--- config.mk ---
export PLATFORM = ihp-sg13g2
export DESIGN_NAME = brcomp_multicycle
export DESIGN_NICKNAME = d
export VERILOG_FILES = /design/src/rtl/brcomp_multicycle.sv
export SDC_FILE = /design/constraint.sdc
export NUM_CORES = 1
export LEC_CHECK = 0
export ABC_AREA = 1
export BUFFER_PORTS_ARGS = -buffer_cell sg13g2_buf_2
export CELL_PAD_IN_SITES_DETAIL_PLACEMENT = 0
export CELL_PAD_IN_SITES_GLOBAL_PLACEMENT = 1
export CORE_MARGIN = 20
export CORE_UTILIZATION = 49
export DETAILED_ROUTE_END_ITERATION = 7
export PLACE_DENSITY_LB_ADDON = 0.05
export SLEW_MARGIN = 20
export SYNTH_ARGS = -nofsm -noshare
export SYNTH_HDL_FRONTEND = slang
export SYNTH_SLANG_ARGS = --single-unit
--- constraint.sdc ---
create_clock -name i_clk -period 3.3 [get_ports i_clk]
set_input_delay 0.66 -clock i_clk [delete_from_list [all_inputs] [get_ports i_clk]]
set_output_delay 0.66 -clock i_clk [all_outputs]
set_load 0.005 [all_outputs]
--- src/rtl/brcomp_multicycle.sv ---
// Chunk-serial RISC-V branch comparator: one CHUNK per cycle, MSB chunk first, result held in DONE.
// Latency 1..NCHUNK CMP cycles + 1; in_ready only in IDLE, result held until out_ready.
module brcomp_multicycle #(
  parameter int WIDTH      = 32,
  parameter int CHUNK      = 8,
  parameter int EARLY_EXIT = 1
) (
  input  logic             i_clk,
  input  logic             i_rst_n,
  input  logic             in_valid,
  output logic             in_ready,
  input  logic [WIDTH-1:0] rs1_data,
  input  logic [WIDTH-1:0] rs2_data,
  input  logic [2:0]       br_op,
  output logic             out_valid,
  input  logic             out_ready,
  output logic             br_less,
  output logic             br_equal,
  output logic             br_taken,
  output logic             br_illegal
);

  localparam int NCHUNK = WIDTH / CHUNK;
  localparam int IDXW   = (NCHUNK > 1) ? $clog2(NCHUNK) : 1;

  typedef enum logic [1:0] {IDLE, CMP, DONE} state_t;

  state_t            state_q, state_d;
  logic [WIDTH-1:0]  rs1_q, rs1_d, rs2_q, rs2_d;
  logic [2:0]        op_q, op_d;
  logic [IDXW-1:0]   idx_q, idx_d;
  logic              diff_q, diff_d, lt_q, lt_d;
  logic              br_less_q, br_less_d, br_equal_q, br_equal_d;
  logic              br_taken_q, br_taken_d, br_illegal_q, br_illegal_d;

  logic              accept, op_in_illegal;
  logic [CHUNK-1:0]  chunk_a, chunk_b;
  logic              chunk_diff, fin_diff, fin_lt, last;

  assign accept        = in_valid && (state_q == IDLE);
  assign op_in_illegal = (br_op[2:1] == 2'b01);

  // Flipping both sign bits of the top chunk turns a signed compare into an unsigned one.
  always_comb begin
    chunk_a = rs1_q[int'(idx_q)*CHUNK +: CHUNK];
    chunk_b = rs2_q[int'(idx_q)*CHUNK +: CHUNK];
    if (!op_q[1] && (idx_q == IDXW'(NCHUNK-1))) begin
      chunk_a[CHUNK-1] = ~chunk_a[CHUNK-1];
      chunk_b[CHUNK-1] = ~chunk_b[CHUNK-1];
    end
  end

  assign chunk_diff = (chunk_a != chunk_b);
  assign fin_diff   = diff_q | chunk_diff;
  assign fin_lt     = diff_q ? lt_q : (chunk_diff && (chunk_a < chunk_b));
  assign last       = (idx_q == '0) || ((EARLY_EXIT != 0) && chunk_diff);

  always_ff @(posedge i_clk or negedge i_rst_n) begin
    if (!i_rst_n) state_q <= IDLE;
    else          state_q <= state_d;
  end

  always_comb begin
    state_d = state_q;
    case (state_q)
      IDLE:    if (accept) state_d = op_in_illegal ? DONE : CMP;
      CMP:     if (last) state_d = DONE;
      DONE:    if (out_ready) state_d = IDLE;
      default: state_d = IDLE;
    endcase
  end

  always_comb begin
    in_ready  = (state_q == IDLE);
    out_valid = (state_q == DONE);
  end

  always_comb begin
    rs1_d        = rs1_q;
    rs2_d        = rs2_q;
    op_d         = op_q;
    idx_d        = idx_q;
    diff_d       = diff_q;
    lt_d         = lt_q;
    br_less_d    = br_less_q;
    br_equal_d   = br_equal_q;
    br_taken_d   = br_taken_q;
    br_illegal_d = br_illegal_q;
    if (state_q == IDLE && accept) begin
      rs1_d  = rs1_data;
      rs2_d  = rs2_data;
      op_d   = br_op;
      idx_d  = IDXW'(NCHUNK-1);
      diff_d = 1'b0;
      lt_d   = 1'b0;
      if (op_in_illegal) begin
        br_less_d    = 1'b0;
        br_equal_d   = 1'b0;
        br_taken_d   = 1'b0;
        br_illegal_d = 1'b1;
      end
    end else if (state_q == CMP) begin
      diff_d = fin_diff;
      lt_d   = fin_lt;
      if (idx_q != '0) idx_d = idx_q - 1'b1;
      if (last) begin
        br_less_d    = fin_lt;
        br_equal_d   = !fin_diff;
        // op[2] selects the less-based ops; op[0] inverts the sense.
        br_taken_d   = op_q[2] ? (fin_lt ^ op_q[0]) : (!fin_diff ^ op_q[0]);
        br_illegal_d = 1'b0;
      end
    end
  end

  always_ff @(posedge i_clk or negedge i_rst_n) begin
    if (!i_rst_n) begin
      rs1_q        <= '0;
      rs2_q        <= '0;
      op_q         <= '0;
      idx_q        <= '0;
      diff_q       <= 1'b0;
      lt_q         <= 1'b0;
      br_less_q    <= 1'b0;
      br_equal_q   <= 1'b0;
      br_taken_q   <= 1'b0;
      br_illegal_q <= 1'b0;
    end else begin
      rs1_q        <= rs1_d;
      rs2_q        <= rs2_d;
      op_q         <= op_d;
      idx_q        <= idx_d;
      diff_q       <= diff_d;
      lt_q         <= lt_d;
      br_less_q    <= br_less_d;
      br_equal_q   <= br_equal_d;
      br_taken_q   <= br_taken_d;
      br_illegal_q <= br_illegal_d;
    end
  end

  assign br_less    = br_less_q;
  assign br_equal   = br_equal_q;
  assign br_taken   = br_taken_q;
  assign br_illegal = br_illegal_q;

endmodule

==> flow_metrics.env, run 1 <==
export IMPL_grt_max_degree=17
export IMPL_pwr_density_cell_mw_per_mm2=478
export IMPL_holdBufCountCts=0
export IMPL_ant_nets=0
export IMPL_drt_wirelength_per_cell_microns=24.4
export IMPL_syn_to_final_growth_pct=14.2
export IMPL_muxShareOfSynthArea_pct=12.6
export IMPL_die_h_microns=160
export IMPL_final_common_cell="dfrbpq_1"
export IMPL_clockBufferDepth=2
export IMPL_drt_pass1_iter_count=4
export IMPL_layout_cells_non_filler=505
export IMPL_crit_type="register to register"
export IMPL_yosysWarnings=1
export IMPL_post_place_cells=485
export IMPL_synthTopCellsByArea="dfrbpq_1 (53%), mux2_1 (13%), nand2_1 (7.7%)"
export IMPL_syn_num_nets=458
export IMPL_antenna_found_initial=0
export IMPL_viasPerCell=5.67
export IMPL_drv_slew=0
export IMPL_wl_metal4_microns=164
export IMPL_critPathLaunchType="register"
export IMPL_yosys_area_share_simple_pct=16.4
export IMPL_num_rows=31
export IMPL_yosysTopAreaCell="dfrbpq_1"
export IMPL_wl_metal2_microns=6300
export IMPL_setup_viol=0
export IMPL_die_area_sq_mm=0.0256
export IMPL_area_sequential_sq_mm=0.00377
export IMPL_cts_tree="done"
export IMPL_cts_sinks=77
export IMPL_cts_made_buffers=17
export IMPL_final_util_pct=57.7
export IMPL_final_nets=575
export IMPL_drv_fanout=1
export IMPL_p_total_uw=3860
export IMPL_layout_common_cells="dfrbpq_1 (77), buf_2 (76), nand2_1 (75), mux2_1 (49), buf_1 (41)"
export IMPL_overflow=0
export IMPL_worstMarginPinSlew_ns=0.226
export IMPL_required_ns=3.52
export IMPL_num_vias=2862
export IMPL_dp_slack_ns=1.40
export IMPL_drc_errors=0
export IMPL_rsz0062_at_grt="no"
export IMPL_tns_ns=0
export IMPL_skew_ns=0.00434
export IMPL_routed_wl_microns=12300
export IMPL_synth_comb_area_leader="simple AND/OR/NAND/NOR gates"
export IMPL_syn_inst=387
export IMPL_synth_seq_area_share_pct=53.3
export IMPL_ys_types=28
export IMPL_cp_end_kind="register"
export IMPL_cp_max_fo=8
export IMPL_clk_latency_ns=0.33
export IMPL_diodes=0
export IMPL_hold_violations=0
export IMPL_peakVddDrop_v=0.0108
export IMPL_p_leak_uw=0.419
export IMPL_synth_top_cell_area_share_pct=53.3
export IMPL_fin_crit_ns=1.92
export IMPL_violations="fanout limit"
export IMPL_grt_util_metal4_pct=0
export IMPL_maxSlewHeadroom_pct=91.0
export IMPL_cp_arrival_ns=2.14
export IMPL_tap_cells=0
export IMPL_io_buffer_count=76
export IMPL_grt_use_metal3_pct=11.6
export IMPL_ys_ff_latch=77
export IMPL_fin_crit_sh_pct=58.2
export IMPL_die_w_microns=160
export IMPL_top_usage_layer="Metal2"
export IMPL_start_util_pct=50.5
export IMPL_grt_pass1_vias=3171
export IMPL_maxCapViolCount=0
export IMPL_status="finished, violations left"
export IMPL_io_pins=77
export IMPL_grtUsageTotal_pct=6.78
export IMPL_hpwl_microns=9990
export IMPL_syn_cell_area_sq_mm=0.00707
export IMPL_first_iter_violations=139
export IMPL_hold_path_class="register to register"
export IMPL_core_area_sq_mm=0.0140
export IMPL_grt_pass1_wl_microns=19800
export IMPL_drive_gt1_share_pct=21.8
export IMPL_clk_pin_slew_ns=0.03
export IMPL_htreeDepth=4
export IMPL_synth_xor_area_share_pct=0.410
export IMPL_fin_ws_ns=1.38
export IMPL_cts_resized=0
export IMPL_gr_usage_metal2_pct=16.0
export IMPL_post_cts_setup_buffer_count=0
export IMPL_timing_fmax_mhz=520
export IMPL_fillers=761
export IMPL_synth_compound_area_share_pct=9.18
export IMPL_place_congestion=0.514
export IMPL_syn_avg_cell_area_sq_um=18.3
export IMPL_multi_input_area_sq_mm=0.00273
export IMPL_cts_root_buffer="buf_4"
export IMPL_metal3_wirelength_microns=5870
-- through the flow --
stage               hold slack, ns  area, sq um
floorplan                    0.267         7070
global placement             0.278         7670
detailed placement           0.283         7670
CTS                          0.293         8080
global route                 0.306         8080
finish                       0.288         8080
-- state kept, by name, indices dropped and copies added (netlist names) --
name / flops
rs2_q: 32
op_q: 3
lt_q: 1
br_less: 1
br_taken: 1
idx_q: 2
br_illegal: 1
state_q: 2
diff_q: 1
br_equal: 1
rs1_q: 32
-- final timing paths --
kind | startpoint | endpoint | slack (ns) | cells after the start
max | idx_q[1] | br_taken | 1.38 | 16
min | br_less | br_less | 0.29 | 2
max reg2reg | idx_q[1] | br_taken | 1.38 | 16
min reg2reg | br_less | br_less | 0.29 | 2
max in group asynchronous | i_rst_n | rs2_q[28] | 1.96 | 4
min in group asynchronous | i_rst_n | br_equal | 0.57 | 1
-- layer usage --
layer	up-vias	share of wire [%]
Metal3	32	48
Metal1	1582	-
Metal4	0	1.3
Metal2	1248	51
Metal5	-	0
-- worst max-delay path: stages, from the launching register on --
cell and delay [ns]:
dfrbpq_1 0.27, inv_8 0.05, buf_1 0.18, buf_1 0.22, nand3_1 0.12, and2_1 0.10
nand2_1 0.04, nand2_1 0.08, nor3_2 0.08, nand3_1 0.11, nor4_2 0.18, nand2_1 0.13
nand2b_2 0.05, nand2_1 0.05, nand2_1 0.04, nand3_1 0.07, nand2_1 0.04
-- cells by family (layout without fill, tap and decap cells) --
logic type | count (synthesis) | after routing
AO/OA/AOI/OAI | 66 | 66
XOR/XNOR | 2 | 2
buffers and inverters | 48 | 166
flip-flops | 77 | 77
multiplexers | 49 | 49
AND/OR/NAND/NOR | 145 | 145
-- cells in the mapped netlist --
library cell,n
a21oi_2,7
buf_16,5
nand2b_2,1
nand4_1,1
xor2_1,1
nor4_2,1
nand3_1,15
nand2b_1,5
nor3_1,1
inv_8,1
a21o_1,2
xnor2_1,1
nor2b_1,3
a21oi_1,33
inv_4,2
dfrbpq_1,77
nand2_2,3
buf_1,10
nor2_1,33
o21ai_1,21
or2_1,3
nand2_1,75
inv_1,26
buf_8,4
nor3_2,2
a22oi_1,3
and2_1,2
mux2_1,49
-- where the power goes --
| part | switching (uW) | internal (uW) |
|---|---|---|
| Combinational | 637 | 573 |
| Sequential | 170 | 1870 |
| Clock | 240 | 368 |
-- layout make-up --
type	count	area share [%]
timing repair buffer	117	12.2
clock inverter	3	0.202
clock buffer	17	4.85
multi-input combinational	262	33.8
inverter	29	2.25
sequential	77	46.7
(Power assumes the default switching activity.)
==> inputs of run 2 (changes only) <==
--- a/config.mk
+++ b/config.mk
@@ -10,7 +10,7 @@
 export CELL_PAD_IN_SITES_DETAIL_PLACEMENT = 0
 export CELL_PAD_IN_SITES_GLOBAL_PLACEMENT = 1
 export CORE_MARGIN = 20
-export CORE_UTILIZATION = 49
+export CORE_UTILIZATION = 41
 export DETAILED_ROUTE_END_ITERATION = 7
 export PLACE_DENSITY_LB_ADDON = 0.05
 export SLEW_MARGIN = 20
==> constraint.sdc (replaced) <==
create_clock -name i_clk -period 1.5 [get_ports i_clk]
set_input_delay 0.3 -clock i_clk [delete_from_list [all_inputs] [get_ports i_clk]]
set_output_delay 0.3 -clock i_clk [all_outputs]
set_load 0.005 [all_outputs]
==> flow_metrics.env, run 2 (synthesis gave the netlist of run 1 again) <==
export IMPL_cp_end_kind="register"
export IMPL_cts_root_buffer="buf_4"
export IMPL_area_sequential_sq_mm=0.00378
export IMPL_layout_common_cells="buf_2 (93), dfrbpq_1 (75), nand2_1 (53), mux2_1 (49), buf_1 (46)"
export IMPL_place_congestion=0.500
export IMPL_cts_tree="done"
export IMPL_post_place_cells=507
export IMPL_antenna_found_initial=0
export IMPL_grt_pass1_wl_microns=21100
export IMPL_clk_pin_slew_ns=0.04
export IMPL_die_area_sq_mm=0.0294
export IMPL_rrSetupSlack_ns=-0.15
export IMPL_fin_ws_ns=-0.151
export IMPL_layout_cells_non_filler=541
export IMPL_tap_cells=0
export IMPL_drive_gt1_share_pct=31.6
export IMPL_hold_depth=3
export IMPL_drt_wirelength_per_cell_microns=24.6
export IMPL_rsz0062_at_grt="yes"
export IMPL_routed_wl_microns=13300
export IMPL_ant_nets=0
export IMPL_largestRegisters="rs1_q (32), rs2_q (32), op_q (3)"
export IMPL_skew_ns=0.0116
export IMPL_grt_max_degree=17
export IMPL_path_cells="buf_8, buf_16, nand2_2, nand3_1, and2_1, buf_1, nor2_2, nor3_2, nand3_1, nor4_2, buf_1, o21ai_1, nand2_2, nand2_2, inv_4, nand2_2, o21ai_1"
export IMPL_path_buf_inv=5
export IMPL_cts_made_buffers=17
export IMPL_cp_arrival_ns=1.85
export IMPL_io_buffer_count=76
export IMPL_drt_pass1_iter_count=4
export IMPL_diodes=0
export IMPL_hold_violations=0
export IMPL_violations="fanout limit, setup timing"
export IMPL_overflow=0
export IMPL_grt_pass1_vias=3335
export IMPL_hpwl_microns=10500
export IMPL_switchingPower_uw=2600
export IMPL_first_iter_violations=101
export IMPL_timing_fmax_mhz=606
export IMPL_drv_slew=0
export IMPL_slowest_stage="dfrbpq_2"
export IMPL_hold_path_class="primary input to register"
export IMPL_peakVddDrop_v=0.0367
export IMPL_die_h_microns=171
export IMPL_r2r_cells=17
export IMPL_cts_sinks=77
export IMPL_worstHoldEndpoint="rs1_q[21]"
export IMPL_pwr_share_seq_pct=47.6
export IMPL_grtUsageTotal_pct=6.49
export IMPL_drc_errors=0
export IMPL_maxCapViolCount=0
export IMPL_num_rows=34
export IMPL_p_clk_share_pct=14.6
export IMPL_p_comb_share_pct=37.8
export IMPL_internal_power_uw=6740
export IMPL_pwr_density_cell_mw_per_mm2=1070
export IMPL_required_ns=1.70
export IMPL_drv_fanout=1
export IMPL_maxSlewHeadroom_pct=90.7
export IMPL_switching_share_pct=27.8
export IMPL_critical_path_top_delay_family="simple AND/OR/NAND/NOR gates"
export IMPL_p_total_uw=9350
export IMPL_critPathLaunchType="register"
export IMPL_fin_crit_sh_pct=110
export IMPL_start_util_pct=42.0
export IMPL_reg2reg_to="br_less"
export IMPL_status="finished, violations left"
export IMPL_p_leak_uw=0.558
export IMPL_multi_input_area_sq_mm=0.00283
export IMPL_cp_max_fo=7
export IMPL_syn_to_final_growth_pct=23.6
export IMPL_fin_crit_ns=1.65
export IMPL_clockBufferDepth=2
export IMPL_setup_viol=8
export IMPL_slowest_delay_ns=0.19
export IMPL_reg2reg_from="idx_q[0]"
export IMPL_htreeDepth=4
export IMPL_die_w_microns=171
export IMPL_io_pins=77
export IMPL_num_vias=2940
export IMPL_viasPerCell=5.43
export IMPL_final_common_cell="buf_2"
export IMPL_crit_type="register to register"
export IMPL_worstHoldStart="rs1_data[21]"
export IMPL_cpMostUsedCell="nand2_2"
export IMPL_worstMarginPinSlew_ns=0.233
export IMPL_clk_latency_ns=0.34
export IMPL_core_area_sq_mm=0.0168
export IMPL_final_nets=611
export IMPL_fillers=989
run 2: changes by cell type in the layout (fill, tap and decap cells not counted), sizes merged:
| cell | change |
|---|---|
| buf | +36 |
run 2: routing by layer:
layer	vias to the layer above	track usage (%)	wire (microns)
Metal1	1647	-	-
Metal5	-	0	0
Metal2	1283	15.7	7270
Metal3	10	10.8	5980
Metal4	0	0	29
run 2: worst min-delay path, stage by stage:
cell     delay [ns]
buf_2          0.06
nor2_1         0.05
a21oi_1        0.03
run 2: metrics by stage:
stage	TNS [ns]	cell area, sq um	worst slack (ns)	hold WS, ns	util (%)
after detailed placement	-0.549	8030	-0.129	0.283	47.7
after global placement	-0.214	8030	-0.0673	0.279	47.7
after global routing	-1.72	8740	-0.271	0.0912	51.9
after floorplan	0	7070	0.00653	0.267	-
after CTS	-0.458	8650	-0.111	0.123	51.4
final	-0.760	8740	-0.151	0.135	51.9
run 2: timing repair:
action,in CTS,in global routing
pin swaps,11,13
gates resized for setup,22,21
setup endpoints to repair,7,8
setup buffers,14,4
hold buffers,0,0
run 2: power by group through the flow:
stage	Combinational, uW	Sequential (uW)	Clock [uW]
global placement	3090	4490	0
floorplan	2390	4370	0
global route	3930	4540	1490
finish	3530	4450	1360
CTS	3380	4470	1400
detailed placement	3110	4490	0
run 2: area by class of cell:
class | instances | area share (%)
multi-input cells | 262 | 32.3
flip-flops and latches | 77 | 43.2
repair buffers | 153 | 17.6
clock inverters | 3 | 0.187
clock buffers | 17 | 4.48
inverters | 29 | 2.18
run 2: worst max-delay path by stage:
stage          endpoint     start  depth (start not counted)  slack [ns]
4_1_cts          diff_q  idx_q[0]                         17       -0.11
5_1_grt         br_less  idx_q[0]                         18       -0.27
6_report        br_less  idx_q[0]                         17       -0.15
3_5_place_dp    br_less  idx_q[0]                         17       -0.13
2_1_floorplan   br_less  idx_q[0]                         15       0.007
3_3_place_gp   br_taken  idx_q[0]                         17       -0.07
==> inputs of run 3 (changes only) <==
--- a/config.mk
+++ b/config.mk
@@ -11,6 +11,7 @@
 export CELL_PAD_IN_SITES_GLOBAL_PLACEMENT = 1
 export CORE_MARGIN = 20
 export CORE_UTILIZATION = 41
+export CTS_BUF_LIST = sg13g2_buf_4 sg13g2_buf_8 sg13g2_buf_16
 export DETAILED_ROUTE_END_ITERATION = 7
 export PLACE_DENSITY_LB_ADDON = 0.05
 export SLEW_MARGIN = 20
==> flow_metrics.env, run 3 (synthesis gave the netlist of run 1 again) <==
export IMPL_path_cells="buf_8, buf_16, nand2_2, nand3_1, and2_1, buf_1, nor2_2, nor2_2, nand2_1, nand2_1, nand2_1, nand2_1, nand2_2, nand2_2, nand2_2, nand2_2, buf_1, a21o_1, o21ai_1"
export IMPL_cp_arrival_ns=1.89
export IMPL_start_util_pct=42.0
export IMPL_cpMostUsedCell="nand2_2"
export IMPL_switchingPower_uw=2740
export IMPL_r2r_cells=19
export IMPL_violations="fanout limit, setup timing"
export IMPL_num_vias=2989
export IMPL_die_area_sq_mm=0.0294
export IMPL_area_sequential_sq_mm=0.00378
export IMPL_grtUsageTotal_pct=6.46
export IMPL_layout_cells_non_filler=563
export IMPL_antenna_found_initial=0
export IMPL_place_congestion=0.500
export IMPL_hold_violations=0
export IMPL_p_leak_uw=0.530
export IMPL_internal_power_uw=7600
export IMPL_drv_slew=0
export IMPL_layout_common_cells="buf_2 (92), dfrbpq_1 (75), nand2_1 (52), mux2_1 (49), buf_1 (45)"
export IMPL_final_nets=633
export IMPL_drc_errors=0
export IMPL_cts_tree="done"
export IMPL_drive_gt1_share_pct=31.1
export IMPL_cp_end_kind="register"
export IMPL_fin_crit_sh_pct=104
export IMPL_cts_sinks=77
export IMPL_crit_type="register to register"
export IMPL_overflow=0
export IMPL_num_rows=34
export IMPL_viasPerCell=5.31
export IMPL_htreeDepth=4
export IMPL_core_area_sq_mm=0.0168
export IMPL_io_pins=77
export IMPL_hpwl_microns=10500
export IMPL_clk_pin_slew_ns=0.04
export IMPL_maxSlewHeadroom_pct=86.8
export IMPL_grt_max_degree=17
export IMPL_routed_wl_microns=13400
export IMPL_skew_ns=0.0131
export IMPL_slowest_delay_ns=0.19
export IMPL_rsz0062_at_grt="yes"
export IMPL_p_comb_share_pct=34.6
export IMPL_tns_ns=-0.194
export IMPL_reg2reg_to="lt_q"
export IMPL_die_h_microns=171
export IMPL_required_ns=1.83
export IMPL_cts_root_buffer="buf_4"
export IMPL_multi_input_area_sq_mm=0.00285
export IMPL_worstHoldEndpoint="rs2_q[17]"
export IMPL_fillers=941
export IMPL_cts_made_buffers=17
export IMPL_timing_fmax_mhz=644
export IMPL_fin_ws_ns=-0.0537
export IMPL_pwr_density_cell_mw_per_mm2=1090
export IMPL_switching_share_pct=26.5
export IMPL_critPathLaunchType="register"
export IMPL_reg2reg_from="idx_q[0]"
export IMPL_grt_pass1_wl_microns=21000
export IMPL_pwr_share_seq_pct=43.0
export IMPL_clk_latency_ns=0.46
export IMPL_io_buffer_count=76
export IMPL_slowest_stage="dfrbpq_2"
export IMPL_clockBufferDepth=2
export IMPL_status="finished, violations left"
export IMPL_setup_viol=4
export IMPL_hold_depth=2
export IMPL_tap_cells=0
export IMPL_drt_wirelength_per_cell_microns=23.7
export IMPL_die_w_microns=171
export IMPL_grt_pass1_vias=3326
export IMPL_drv_fanout=1
export IMPL_fin_crit_ns=1.55
export IMPL_largestRegisters="rs1_q (32), rs2_q (32), op_q (3)"
export IMPL_hold_path_class="primary input to register"
export IMPL_final_common_cell="buf_2"
export IMPL_first_iter_violations=88
export IMPL_p_clk_share_pct=22.4
export IMPL_syn_to_final_growth_pct=34.1
export IMPL_maxCapViolCount=0
export IMPL_rrSetupSlack_ns=-0.05
export IMPL_worstHoldStart="rs2_data[17]"
export IMPL_diodes=0
export IMPL_post_place_cells=507
export IMPL_worstMarginPinSlew_ns=0.331
export IMPL_ant_nets=0
export IMPL_cp_max_fo=7
export IMPL_drt_pass1_iter_count=4
export IMPL_peakVddDrop_v=0.0182
## run 3: critical path: cells and delay by family, from the launching register on
kind	cells	cell delay (ns)
AND/OR/NAND/NOR	13	0.71
buffers and inverters	4	0.33
AO/OA/AOI/OAI	2	0.20
flip-flops	1	0.19
## run 3: worst max-delay path by stage
stage               cells past startpoint        to      from  slack [ns]
floorplan                              15   br_less  idx_q[0]       0.007
global placement                       17  br_taken  idx_q[0]       -0.07
detailed placement                     17   br_less  idx_q[0]       -0.13
CTS                                    16   br_less  idx_q[0]       -0.11
global route                           18  br_taken  idx_q[0]       -0.23
finish                                 19      lt_q  idx_q[0]       -0.05
## run 3: metal layers
layer	vias to the layer above	track usage [%]	routed length, microns
Metal1	1691	-	-
Metal2	1289	15.6	7370
Metal3	9	10.8	5950
Metal4	0	0	49
Metal5	-	0	0
## run 3: stage by stage
stage / utilization [%] / instance area (sq um) / total power [uW] / setup slack, ns / hold WS (ns)
after floorplan: - / 7070 / 6760 / 0.00653 / 0.267
after global placement: 47.7 / 8030 / 7590 / -0.0673 / 0.279
after detailed placement: 47.7 / 8030 / 7600 / -0.129 / 0.283
after CTS: 53.4 / 8990 / 10200 / -0.111 / 0.00478
after global routing: 56.3 / 9480 / 11000 / -0.226 / 0.00273
final: 56.3 / 9480 / 10300 / -0.0537 / 0.0350
## run 3: area by class of cell
type / instances / share of cell area, %
sequential: 77 / 39.8
inverter: 29 / 2.01
clock inverter: 3 / 0.172
timing repair buffer: 175 / 20.1
clock buffer: 17 / 7.81
multi-input combinational: 262 / 30.1
## run 3: power by group through the flow
stage,Sequential [uW],Clock (uW),Combinational (uW)
finish,4450,2320,3570
global route,4550,2460,3980
CTS,4470,2370,3370
detailed placement,4490,0,3110
global placement,4490,0,3090
floorplan,4370,0,2390
## run 3: repair_timing
item | in CTS | in global routing
setup buffers | 13 | 5
hold buffers | 1 | 24
setup endpoints to repair | 7 | 8
pin swaps | 10 | 17
endpoints found under the hold margin | 1 | 24
resized for setup | 17 | 31
cloned | 0 | 0
